`config.mk`:
```
export PLATFORM = asap7
export DESIGN_NAME = mega_regfile_wb_flat
export DESIGN_NICKNAME = d
export VERILOG_FILES = /design/src/rtl/mega_regfile_wb_if.sv /design/src/rtl/mega_regfile_wb.sv /design/src/flat_wrapper.sv
export SDC_FILE = /design/constraint.sdc
export NUM_CORES = 1
export LEC_CHECK = 0
export ABC_CLOCK_PERIOD_IN_PS = 715
export BUFFER_PORTS_ARGS = -buffer_cell BUFx2_ASAP7_75t_R
export CORE_UTILIZATION = 40
export CORNER = WC
export DETAILED_ROUTE_END_ITERATION = 8
export PLACE_DENSITY = 0.63
export SETUP_SLACK_MARGIN = 30.0
export SLEW_MARGIN = 15
export SYNTH_ARGS = -nofsm -noshare
export SYNTH_HDL_FRONTEND = slang
export SYNTH_SLANG_ARGS = --single-unit
```
`constraint.sdc`:
```
# times in ps, capacitances in fF
create_clock -name clk -period 715 [get_ports clk]
set_clock_uncertainty 10 [all_clocks]
set_input_delay 143 -clock clk [delete_from_list [all_inputs] [get_ports clk]]
set_output_delay 143 -clock clk [all_outputs]
set_load 3 [all_outputs]
```
`src/rtl/mega_regfile_wb_if.sv`:
```
// mega_regfile_wb_if
// Bus between the core/ALU side and the MEGA register file + write-back stage.
//   Write request : stall, wr_en, wr_word, wr_addr, wr_data
//   SREG update   : sreg_we, sreg_alu, sreg_io_we, sreg_io_data
//   Operand reads : rda_addr -> rda_data, rra_addr -> rra_data
//   Status/values : sreg, ptr_x, ptr_y, ptr_z, wb_pending
// master = core side (drives requests), slave = register file.
interface mega_regfile_wb_if;
    logic        stall;
    logic        wr_en;
    logic        wr_word;
    logic [4:0]  wr_addr;
    logic [15:0] wr_data;
    logic        sreg_we;
    logic [7:0]  sreg_alu;
    logic        sreg_io_we;
    logic [7:0]  sreg_io_data;
    logic [4:0]  rda_addr;
    logic [15:0] rda_data;
    logic [4:0]  rra_addr;
    logic [15:0] rra_data;
    logic [7:0]  sreg;
    logic [15:0] ptr_x;
    logic [15:0] ptr_y;
    logic [15:0] ptr_z;
    logic        wb_pending;

    modport master (
        output stall, wr_en, wr_word, wr_addr, wr_data,
        output sreg_we, sreg_alu, sreg_io_we, sreg_io_data,
        output rda_addr, rra_addr,
        input  rda_data, rra_data, sreg, ptr_x, ptr_y, ptr_z, wb_pending
    );

    modport slave (
        input  stall, wr_en, wr_word, wr_addr, wr_data,
        input  sreg_we, sreg_alu, sreg_io_we, sreg_io_data,
        input  rda_addr, rra_addr,
        output rda_data, rra_data, sreg, ptr_x, ptr_y, ptr_z, wb_pending
    );
endinterface

```
`src/rtl/mega_regfile_wb.sv`:
```
// mega_regfile_wb
// 32x8 general register file with a one-entry write-back register and SREG.
// ALU results are captured into the write-back register and committed to the
// array on the following edge; read ports forward the pending bytes so a
// dependent instruction sees the result without stalling.
// Ports:
//   clk  - core clock, rising edge
//   rst  - asynchronous active-low reset
//   bus  - mega_regfile_wb_if.slave (write request, SREG update, operand
//          reads, pointer pairs X/Y/Z, wb_pending)
module mega_regfile_wb #(
    parameter int unsigned REG_COUNT = 32,
    parameter logic [7:0]  SREG_RST  = 8'h00
) (
    input  logic               clk,
    input  logic               rst,
    mega_regfile_wb_if.slave   bus
);

    logic [7:0]  regs_q [REG_COUNT];
    logic        wb_valid_q;
    logic        wb_word_q;
    logic [4:0]  wb_addr_q;
    logic [15:0] wb_data_q;
    logic [7:0]  sreg_q;

    logic        capture;
    logic [4:0]  wb_addr_d;
    logic [7:0]  sreg_d;

    // ------------------------------------------------------------------
    // Capture / SREG next-state
    // ------------------------------------------------------------------
    always_comb begin
        capture   = bus.wr_en & ~bus.stall;
        // Word writes always target an even/odd pair starting on the even reg.
        wb_addr_d = bus.wr_word ? {bus.wr_addr[4:1], 1'b0} : bus.wr_addr;

        sreg_d = sreg_q;
        if (!bus.stall) begin
            if (bus.sreg_io_we)
                sreg_d = bus.sreg_io_data;
            else if (bus.sreg_we)
                sreg_d = bus.sreg_alu;
        end
    end

    // ------------------------------------------------------------------
    // State: array commit, write-back register, SREG
    // ------------------------------------------------------------------
    always_ff @(posedge clk or negedge rst) begin
        if (!rst) begin
            for (int unsigned i = 0; i < REG_COUNT; i++)
                regs_q[i] <= '0;
            wb_valid_q <= 1'b0;
            wb_word_q  <= 1'b0;
            wb_addr_q  <= '0;
            wb_data_q  <= '0;
            sreg_q     <= SREG_RST;
        end else begin
            // Commit is independent of stall so a pending write never freezes.
            if (wb_valid_q) begin
                regs_q[wb_addr_q] <= wb_data_q[7:0];
                if (wb_word_q)
                    regs_q[{wb_addr_q[4:1], 1'b1}] <= wb_data_q[15:8];
            end

            wb_valid_q <= capture;
            if (capture) begin
                wb_word_q <= bus.wr_word;
                wb_addr_q <= wb_addr_d;
                wb_data_q <= bus.wr_data;
            end

            sreg_q <= sreg_d;
        end
    end

    // ------------------------------------------------------------------
    // Forwarded read path
    // ------------------------------------------------------------------
    // One byte of the register file as seen by the next instruction: pending
    // write-back data wins over the array, byte by byte.
    function automatic logic [7:0] rd_byte(input logic [4:0] a);
        logic hit_lo;
        logic hit_hi;
        hit_lo = wb_valid_q && (a == wb_addr_q);
        hit_hi = wb_valid_q && wb_word_q && (a == {wb_addr_q[4:1], 1'b1});
        if (hit_hi)
            return wb_data_q[15:8];
        else if (hit_lo)
            return wb_data_q[7:0];
        else
            return regs_q[a];
    endfunction

    // Word read at r31 has no partner register; the high byte reads zero.
    function automatic logic [15:0] rd_word(input logic [4:0] a);
        logic [7:0] hi;
        hi = (a == 5'd31) ? 8'h00 : rd_byte(a + 5'd1);
        return {hi, rd_byte(a)};
    endfunction

    always_comb begin
        bus.rda_data   = rd_word(bus.rda_addr);
        bus.rra_data   = rd_word(bus.rra_addr);
        bus.ptr_x      = {rd_byte(5'd27), rd_byte(5'd26)};
        bus.ptr_y      = {rd_byte(5'd29), rd_byte(5'd28)};
        bus.ptr_z      = {rd_byte(5'd31), rd_byte(5'd30)};
        bus.sreg       = sreg_q;
        bus.wb_pending = wb_valid_q;
    end

endmodule

```
`src/flat_wrapper.sv`:
```
// flat-port wrapper written by rule: the top's interface ports become plain ports
module mega_regfile_wb_flat 
#(
    parameter int unsigned REG_COUNT = 32,
    parameter logic [7:0]  SREG_RST  = 8'h00
)
  (clk, rst, bus_stall, bus_wr_en, bus_wr_word, bus_wr_addr, bus_wr_data, bus_sreg_we, bus_sreg_alu, bus_sreg_io_we, bus_sreg_io_data, bus_rda_addr, bus_rra_addr, bus_rda_data, bus_rra_data, bus_sreg, bus_ptr_x, bus_ptr_y, bus_ptr_z, bus_wb_pending);
  mega_regfile_wb_if bus_i ();
  input  logic clk;
  input  logic rst;
  input wire logic [$bits(bus_i.stall)-1:0] bus_stall;
  input wire logic [$bits(bus_i.wr_en)-1:0] bus_wr_en;
  input wire logic [$bits(bus_i.wr_word)-1:0] bus_wr_word;
  input wire logic [$bits(bus_i.wr_addr)-1:0] bus_wr_addr;
  input wire logic [$bits(bus_i.wr_data)-1:0] bus_wr_data;
  input wire logic [$bits(bus_i.sreg_we)-1:0] bus_sreg_we;
  input wire logic [$bits(bus_i.sreg_alu)-1:0] bus_sreg_alu;
  input wire logic [$bits(bus_i.sreg_io_we)-1:0] bus_sreg_io_we;
  input wire logic [$bits(bus_i.sreg_io_data)-1:0] bus_sreg_io_data;
  input wire logic [$bits(bus_i.rda_addr)-1:0] bus_rda_addr;
  input wire logic [$bits(bus_i.rra_addr)-1:0] bus_rra_addr;
  output wire logic [$bits(bus_i.rda_data)-1:0] bus_rda_data;
  output wire logic [$bits(bus_i.rra_data)-1:0] bus_rra_data;
  output wire logic [$bits(bus_i.sreg)-1:0] bus_sreg;
  output wire logic [$bits(bus_i.ptr_x)-1:0] bus_ptr_x;
  output wire logic [$bits(bus_i.ptr_y)-1:0] bus_ptr_y;
  output wire logic [$bits(bus_i.ptr_z)-1:0] bus_ptr_z;
  output wire logic [$bits(bus_i.wb_pending)-1:0] bus_wb_pending;
  assign bus_i.stall = bus_stall;
  assign bus_i.wr_en = bus_wr_en;
  assign bus_i.wr_word = bus_wr_word;
  assign bus_i.wr_addr = bus_wr_addr;
  assign bus_i.wr_data = bus_wr_data;
  assign bus_i.sreg_we = bus_sreg_we;
  assign bus_i.sreg_alu = bus_sreg_alu;
  assign bus_i.sreg_io_we = bus_sreg_io_we;
  assign bus_i.sreg_io_data = bus_sreg_io_data;
  assign bus_i.rda_addr = bus_rda_addr;
  assign bus_i.rra_addr = bus_rra_addr;
  assign bus_rda_data = bus_i.rda_data;
  assign bus_rra_data = bus_i.rra_data;
  assign bus_sreg = bus_i.sreg;
  assign bus_ptr_x = bus_i.ptr_x;
  assign bus_ptr_y = bus_i.ptr_y;
  assign bus_ptr_z = bus_i.ptr_z;
  assign bus_wb_pending = bus_i.wb_pending;
  mega_regfile_wb #(.REG_COUNT(REG_COUNT), .SREG_RST(SREG_RST)) u_core (.clk(clk), .rst(rst), .bus(bus_i));
endmodule
```
==> metrics.txt, run 1 <==
H-tree levels=1; M2 Wirelength=4.86 mm; Core ar.=939 um^2; buffers added on ports=142; first-pass GRT wire length=21.9 mm; Die H=32.8 um; RSZ-0062 raised after global routing=yes; vias in the first global route=30,100; CP Capture Point=bus_rra_data[3]; Least-Margin Pin Slew=262 ps; TritonCTS clock tree=done; First DRT Iteration DRCs=1,263; Slew HR=0.182; crit path DAT=670 ps; pre-CTS setup slack=-79.1 ps; Nets=3,760; initial core utilization=0.405; I/O pins=143; status=complete, but fails checks; WS Path Type=reg -> out; drt pass-1 iters=6; reg2reg start=u_core.wb_addr_q[4]$_DFFE_PN0P_; crit path setup slack, layout=-108 ps; total CTS buffers=20; largest fanout on the critical path=8; Clk pin slew, worst setup/hold paths=23 ps; Worst-Skew Late Latency=137 ps; Crit path top cell by count=BUFx3; Slowest cell on crit path=DFFASRHQNx1; clock sink count=287; sequential share of the synthesized area=0.286; Finished Cell Area=447 um^2; Reg2Reg Setup Slack=25 ps; placed cell area=425 um^2; Max Clk Rate=1220 MHz; routed wire length=16.5 mm; DP Wirelength=12.5 mm; pwr/cell area=4490 nW/um^2; Pleak=4980 nW; crit path time final=823 ps; drt wl/cell=4.13 um; # diodes=0; GPL Wtd Cong=0.720; RR Endpoint=u_core.regs_q[145]$_DFFE_PN0P_; # DRC=0; Synth Register Bits=287; share of layout cells above drive strength 1=0.419; Power, Total=0.00201 W; Yosys warning count=1; commonest non-fill, non-tap cell in the layout=BUFx2; Worst setup EP type=output pin; final worst-path cycle share=1.15; predominant post-synthesis flop cell=DFFASRHQNx1; largest net degree at the start of global routing=66; vias per cell=9.53; routed wl M4=3.45 mm; Mapped Avg Cell Area=0.123 um^2; Max VDD drop=0.00196 V; data required time of the worst path=562 ps; total negative setup slack=-5579 ps; post-synthesis cell type count=46; reg2reg path depth=9; GR Overflow Total=0; CTS max path bufs=3; crit-path cells=BUFx3, XOR2x2, AND3x1, INVx1, OR4x1, OA21x2, OA211x2, AO221x1, BUFx3; fin util=0.476; Critical Path Start=u_core.wb_addr_q[3]$_DFFE_PN0P_; Cell Area, Synth=380 um^2; Worst Hold Class=in -> async; commonest cells after routing, fill and taps aside=359 x BUFx2, 352 x NAND2x1, 314 x AO21x1, 287 x DFFASRHQNx1, 287 x TIEHIx1; WL M3=7.27 mm; Die W=32.8 um; Crit path largest cell delay=85 ps; final hold viol count=0; Slew Viols, Final=0; Synth async-reset ratio=1.00; Max-cap violations=0; Final ANT Viol Nets=0; die area=1080 um^2; Syn-to-layout area delta=17.6%; final setup vio count=80; Layout fillers=5,046; Cells after Synth=3,083; failing checks=setup timing; Root Driver=BUFx8; global-route usage over all layers=0.175; num rows=113; Worst Setup Start Kind=register; total number of vias=38,100
[where the power goes]
group / internal [W] / switching [W] / total [W]
combinational: 0.000507 / 0.000479 / 0.000991
clock: 0.000167 / 0.000154 / 0.000322
sequential: 0.000499 / 0.000197 / 0.000696
[sequential cells by signal (all words and copies together) (netlist names)]
name	flops
u_core.regs_q	256
u_core.wb_data_q	16
u_core.bus.sreg	8
u_core.wb_addr_q	5
u_core.bus.wb_pending	1
u_core.wb_word_q	1
[timing repair]
| action | CTS | global route |
|---|---|---|
| cloned | 5 | 1 |
| gates resized for setup | 185 | 44 |
| hold buffers | 0 | 0 |
| setup buffers | 43 | 26 |
| setup endpoints to repair | 96 | 95 |
| pin swaps | 38 | 23 |
[final cells by class]
type	count	area (um^2)	area share
clock buffers	26	7.00	0.0156
clock inverters	9	1.78	0.00398
inverters	236	10.7	0.0238
multi-input cells	2229	237	0.531
flip-flops and latches	287	109	0.243
well taps	283	8.25	0.0185
tie cells	287	12.6	0.0281
repair buffers	645	60.7	0.136
[metrics by stage]
step	instances	hold slack [ps]
after global placement	3893	84.5
after floorplan	3369	75.4
final	4002	4.73
after CTS	3975	3.50
after detailed placement	3893	86.8
after global routing	4002	3.95
[cell families after synthesis]
kind of cell / synth area share
other: 0.000115
AO/OA/AOI/OAI: 0.392
buffers and inverters: 0.0954
XOR/XNOR: 0.00978
flip-flops: 0.286
AND/OR/NAND/NOR: 0.216
[Yosys cell counts, types with 33 or more instances]
master / count / area, um^2
AND3x1: 81 / 7.09
AND2x2: 135 / 11.8
INVx1: 229 / 10.0
DFFASRHQNx1: 287 / 109
OA21x2: 266 / 27.1
OR2x2: 56 / 4.90
NOR2x1: 71 / 6.21
AO222x2: 33 / 5.77
AO221x1: 89 / 13.0
BUFx3: 40 / 3.50
AO22x1: 72 / 9.45
OR3x1: 146 / 12.8
OAI22x1: 91 / 13.3
AO21x1: 318 / 27.8
OA22x2: 39 / 5.69
BUFx2: 275 / 20.0
OA211x2: 233 / 27.2
NAND2x1: 376 / 32.9
[routing by layer]
layer  share of wire  global-route usage
M5             0.050              0.0495
M2              0.29               0.381
M7           0.00067            0.000981
M3              0.44               0.327
M6            0.0073             0.00551
M4              0.21               0.105
[critical path: cells and delay by family, from the launching register on]
kind | cells | cell delay [ps]
xor gates and xnor gates | 1 | 63
buffers and inverters | 3 | 102
and+or+nand+nor | 2 | 106
DFF | 1 | 85
AOI/OAI and AO/OA | 3 | 175
[worst min path at each step]
stage	from	to	slack, ps	cells after the start
after floorplan	u_core.regs_q[70]$_DFFE_PN0P_	u_core.regs_q[70]$_DFFE_PN0P_	75	1
after global placement	u_core.regs_q[64]$_DFFE_PN0P_	u_core.regs_q[64]$_DFFE_PN0P_	84	1
after detailed placement	u_core.regs_q[64]$_DFFE_PN0P_	u_core.regs_q[64]$_DFFE_PN0P_	87	1
after CTS	rst	u_core.regs_q[92]$_DFFE_PN0P_	4	1
final	rst	u_core.regs_q[91]$_DFFE_PN0P_	5	1
after global routing	rst	u_core.regs_q[94]$_DFFE_PN0P_	4	1
No activity file was read; power rests on OpenSTA's default activity.
==> inputs of run 2 (changes only) <==
- ABC_CLOCK_PERIOD_IN_PS: 715 -> 947
- CTS_BUF_LIST: unset -> BUFx16f_ASAP7_75t_R
- clock period: 715 -> 947 ps (I/O delays scaled with it)
==> run 2 against run 1 <==
The run now ends clean. Die area did not move. Register-to-register slack better by 200 ps. Total power down 28%. Core utilization decreased by 4.0 points. Clock power down 29%. Worst hold slack better by 74 ps. Cell count fell by 8.2%. Setup slack improved by 120 ps. Cell area is 8.3% lower. Combinational power shrank 32%. Non-clock buffer count fell by 327. First-iteration DRC count is 1.2% lower.
==> metrics.txt, run 2 (same netlist as run 1, synthesis figures left out) <==
Crit path largest cell delay=72 ps; Die H=32.8 um; routed wire length=16.0 mm; TritonCTS clock tree=done; Max-cap violations=0; Least-Margin Pin Slew=257 ps; clock network fraction of design power=0.158; total CTS buffers=19; drt wl/cell=4.37 um; power share of the combinational group=0.468; Die W=32.8 um; Syn-to-layout area delta=7.84%; Max VDD drop=0.00131 V; Worst setup EP type=output pin; Final ANT Viol Nets=0; Slew Viols, Final=0; crit path time final=933 ps; Nets=3,432; vias in the first global route=28,500; clock sink count=287; crit path DAT=734 ps; GR Overflow Total=0; total negative setup slack=0 ps; Crit path top cell by count=AND3x1; NetSw=0.000615 W; H-tree levels=1; final worst-path cycle share=0.986; initial core utilization=0.405; Slew HR=0.196; internal power=0.000822 W; GPL Wtd Cong=0.759; CP delay by family, top=simple AND/OR/NAND/NOR gates; Critical Path Start=bus_rra_addr[0]; data required time of the worst path=748 ps; die area=1080 um^2; first-pass GRT wire length=21.2 mm; DP Wirelength=11.8 mm; Worst Setup Start Kind=input pin; buffers added on ports=142; Largest Register=u_core.regs_q; vias per cell=9.96; Layout fillers=5,015; Worst Hold Class=in -> async; Worst-Skew Late Latency=109 ps; Clk pin slew, worst setup/hold paths=25 ps; Switching Share=0.427; Multi-input gate area=235 um^2; I/O pins=143; Pleak=4150 nW; fin util=0.437; flip-flop count of the largest register after layout=256; drt pass-1 iters=5; Reg area=109 um^2; final setup vio count=0; Slowest cell on crit path=OR4x1; reg2reg path depth=7; WS Path Type=in -> out; RSZ-0062 raised after global routing=yes; # diodes=0; crit-path cells=BUFx8, BUFx10, BUFx6f, NAND2x1, OA211x2, OR3x1, AND3x1, OR4x1, AND3x1, OR2x2, BUFx2; Core ar.=939 um^2; largest net degree at the start of global routing=67; num rows=113; commonest non-fill, non-tap cell in the layout=NAND2x1; final hold viol count=0; global-route usage over all layers=0.170; CP bufs+invs=4; # DRC=0; largest fanout on the critical path=33; Max Clk Rate=1070 MHz; reg2reg start=u_core.wb_addr_q[1]$_DFFE_PN0P_; commonest cells after routing, fill and taps aside=376 x NAND2x1, 318 x AO21x1, 287 x DFFASRHQNx1, 287 x TIEHIx1, 266 x OA21x2; status=completed; pwr/cell area=3510 nW/um^2; Levels on crit path=11; Seq pwr share=0.374; Root Driver=BUFx16f; share of layout cells above drive strength 1=0.350; First DRT Iteration DRCs=1,248; total number of vias=36,600; CTS max path bufs=3
run 2: power groups by stage:
stage | clock [W] | sequential, W | combinational [W]
finish | 0.000228 | 0.000539 | 0.000674
global route | 0.000235 | 0.000538 | 0.000686
CTS | 0.000227 | 0.000529 | 0.000653
detailed placement | 0 | 0.000532 | 0.000651
global placement | 0 | 0.000535 | 0.000648
floorplan | 0 | 0.000483 | 0.000526
run 2: layout make-up:
| cell class | count | area share |
|---|---|---|
| flip-flops and latches | 287 | 0.265 |
| multi-input cells | 2229 | 0.574 |
| well taps | 283 | 0.0201 |
| inverters | 236 | 0.0260 |
| clock inverters | 13 | 0.00331 |
| repair buffers | 318 | 0.0662 |
| clock buffers | 19 | 0.0149 |
| tie cells | 287 | 0.0306 |
run 2: repair_timing:
item,in CTS,in global routing
hold buffers,0,0
resized for setup,1,11
setup buffers,3,4
gates cloned,0,0
setup endpoints to repair,14,23
run 2: final timing paths:
path                                                  end  slack [ps]
hold reg to reg             u_core.regs_q[70]$_DFFE_PN0P_          90
hold / removal              u_core.regs_q[94]$_DFFE_PN0P_          79
max in group asynchronous  u_core.regs_q[232]$_DFFE_PN0P_         627
setup / recovery                          bus_rra_data[9]          14
setup reg to reg            u_core.regs_q[99]$_DFFE_PN0P_         222
min in group clk            u_core.regs_q[70]$_DFFE_PN0P_          90
run 2: per-stage QoR:
stage | area, um^2 | cells | power (W) | setup slack, ps | hold WS, ps
after detailed placement | 402 | 3633 | 0.00118 | 38.0 | 86.1
after global routing | 410 | 3672 | 0.00146 | 21.3 | 77.6
after global placement | 402 | 3633 | 0.00118 | 37.9 | 86.3
after CTS | 409 | 3668 | 0.00141 | 36.0 | 81.7
after floorplan | 393 | 3369 | 0.00101 | 151 | 75.4
final | 410 | 3672 | 0.00144 | 13.7 | 79.0
run 2: per-layer routing:
layer	routed length (um)	GRT usage	vias up	share of wire
M1	-	-	11500	-
M2	4760	0.364	19700	0.30
M3	6970	0.311	4665	0.43
M4	3360	0.109	653	0.21
M5	813	0.0486	68	0.051
M6	104	0.00774	14	0.0065
M7	25	0.00253	-	0.0016
==> inputs of run 3 (changes only) <==
- ABC_CLOCK_PERIOD_IN_PS: 947 -> 1100
- CTS_BUF_LIST: BUFx16f_ASAP7_75t_R -> unset
- clock period: 947 -> 1100 ps (I/O delays scaled with it)
==> run 3 against run 2 <==
First-iteration DRC count decreased by 6.2%. Register-to-register slack improved by 82 ps. Via count decreased by 1.2%. Clock power decreased by 5%. Count of clock-buffer cells in the layout increased by 10. Highest routed layer unchanged. Global-route usage decreased by 0.067 points. Critical path depth decreased by 2. Cell count decreased by 1.6%. Worst hold slack improved by 3.6 ps. Setup slack improved by 28 ps. Die area unchanged.
==> metrics.txt, run 3 (same netlist as run 1, synthesis figures left out) <==
Seq pwr share=0.367; routed wl M4=3.28 mm; crit path time final=1058 ps; Nets=3,371; postcts setup bufs=0; I/O pins=143; Largest Register=u_core.regs_q; reg2reg start=u_core.wb_addr_q[0]$_DFFE_PN0P_; Switching Share=0.418; WL M3=6.92 mm; Slew HR=0.0176; num rows=113; data required time of the worst path=870 ps; Syn-to-layout area delta=6.56%; Worst Hold Class=in -> async; Clk pin slew, worst setup/hold paths=24 ps; Root Driver=BUFx8; Slowest cell on crit path=XNOR2x2; reg2reg path depth=6; Multi-input gate area=235 um^2; Die W=32.8 um; total number of vias=36,100; vias per cell=10.0; fin util=0.431; share of layout cells above drive strength 1=0.337; vias in the first global route=28,400; drt pass-1 iters=6; Reg2Reg Setup Slack=304 ps; Max Used Layer=M7; cts hold-fix bufs=0; PostCTS Resize Cnt=0; clock sink count=287; RSZ-0062 raised after global routing=no; First DRT Iteration DRCs=1,171; internal power=0.000725 W; Levels on crit path=9; final hold viol count=0; M2 Wirelength=4.75 mm; DP Wirelength=11.5 mm; Worst setup EP type=output pin; total CTS buffers=20; largest net degree at the start of global routing=97; WS Path Type=in -> out; buffers added on ports=142; first-pass GRT wire length=21.1 mm; drt wl/cell=4.41 um; Die H=32.8 um; Reg area=109 um^2; Final ANT Viol Nets=0; crit-path cells=BUFx4, AND2x2, XNOR2x2, AO32x1, NAND2x2, AND3x4, OA211x2, AO21x1, BUFx2; pre-CTS setup slack=67.3 ps; power share of the combinational group=0.459; Critical Path Start=bus_rra_addr[1]; Slew Viols, Final=0; # DRC=0; Hold Slack=82.6 ps; Crit path largest cell delay=112 ps; TritonCTS clock tree=done; GPL Wtd Cong=0.721; Max VDD drop=0.00105 V; CP Capture Point=bus_rra_data[14]; final worst-path cycle share=0.962; Worst-Skew Late Latency=139 ps; # diodes=0; NetSw=0.000523 W; global-route usage over all layers=0.169; flip-flop count of the largest register after layout=256; clock network fraction of design power=0.174; final setup vio count=0; initial core utilization=0.405; status=completed; routed wire length=15.9 mm; Max Clk Rate=945 MHz; CP bufs+invs=2; total negative setup slack=0 ps; Worst Setup Start Kind=input pin; commonest cells after routing, fill and taps aside=376 x NAND2x1, 318 x AO21x1, 287 x DFFASRHQNx1, 287 x TIEHIx1, 266 x OA21x2; crit path setup slack, layout=42.2 ps; CTS max path bufs=3; Pleak=4050 nW; Layout fillers=5,019; pwr/cell area=3090 nW/um^2; commonest non-fill, non-tap cell in the layout=NAND2x1; Max-cap violations=0; die area=1080 um^2; largest fanout on the critical path=16; Least-Margin Pin Slew=314 ps; H-tree levels=1; Core ar.=939 um^2; CP delay by family, top=simple AND/OR/NAND/NOR gates; RR Endpoint=u_core.regs_q[215]$_DFFE_PN0P_; GR Overflow Total=0; crit path DAT=828 ps
run 3: cell types whose count changed in the layout (fill, tap and decap cells not counted), moves of 3 or more:
cell    change
BUFx2      -27
BUFx3      -12
BUFx5       -5
BUFx6f     -15
BUFx8       +8
INVx2       -3
INVx3       -3
INVx5       -3
run 3: worst register-to-register path: cells and delay by family, from the launching register on:
family | cells | stage delay (ps)
buffers and inverters | 1 | 145
flip-flops | 1 | 173
AO/OA/AOI/OAI | 2 | 190
AND/OR/NAND/NOR | 3 | 268
run 3: worst min-delay path by stage:
stage	start	end	slack (ps)	depth (start not counted)
2_1_floorplan	u_core.regs_q[70]$_DFFE_PN0P_	u_core.regs_q[70]$_DFFE_PN0P_	75	1
3_3_place_gp	u_core.regs_q[64]$_DFFE_PN0P_	u_core.regs_q[64]$_DFFE_PN0P_	85	1
3_5_place_dp	u_core.regs_q[64]$_DFFE_PN0P_	u_core.regs_q[64]$_DFFE_PN0P_	85	1
4_1_cts	rst	u_core.regs_q[86]$_DFFE_PN0P_	82	1
5_1_grt	rst	u_core.regs_q[86]$_DFFE_PN0P_	81	1
6_report	rst	u_core.regs_q[86]$_DFFE_PN0P_	83	1
run 3: power groups by stage:
stage | clock [W] | combinational [W] | sequential (W)
CTS | 0.000217 | 0.000559 | 0.000453
global route | 0.000225 | 0.000585 | 0.000461
global placement | 0 | 0.000555 | 0.000457
floorplan | 0 | 0.000453 | 0.000416
detailed placement | 0 | 0.000557 | 0.000456
finish | 0.000217 | 0.000575 | 0.000459
run 3: final cells by class:
type | count | share of cell area
Multi-Input combinational cell | 2229 | 0.580
Sequential cell | 287 | 0.269
Timing Repair Buffer | 256 | 0.0514
Tie cell | 287 | 0.0310
Inverter | 236 | 0.0262
Tap cell | 283 | 0.0204
Clock buffer | 29 | 0.0192
Clock inverter | 5 | 0.00299
run 3: per-stage QoR:
step	std cells	area [um^2]	total power, W
after floorplan	3369	393	0.000869
after global placement	3574	396	0.00101
after detailed placement	3574	396	0.00101
after CTS	3608	405	0.00123
after global routing	3612	405	0.00127
final	3612	405	0.00125
run 3: layer usage:
| layer | vias to the layer above | global-route usage |
|---|---|---|
| M4 | 719 | 0.105 |
| M6 | 2 | 0.00361 |
| M2 | 19500 | 0.360 |
| M5 | 62 | 0.0560 |
| M3 | 4535 | 0.313 |
| M7 | - | 0.00124 |
| M1 | 11400 | - |
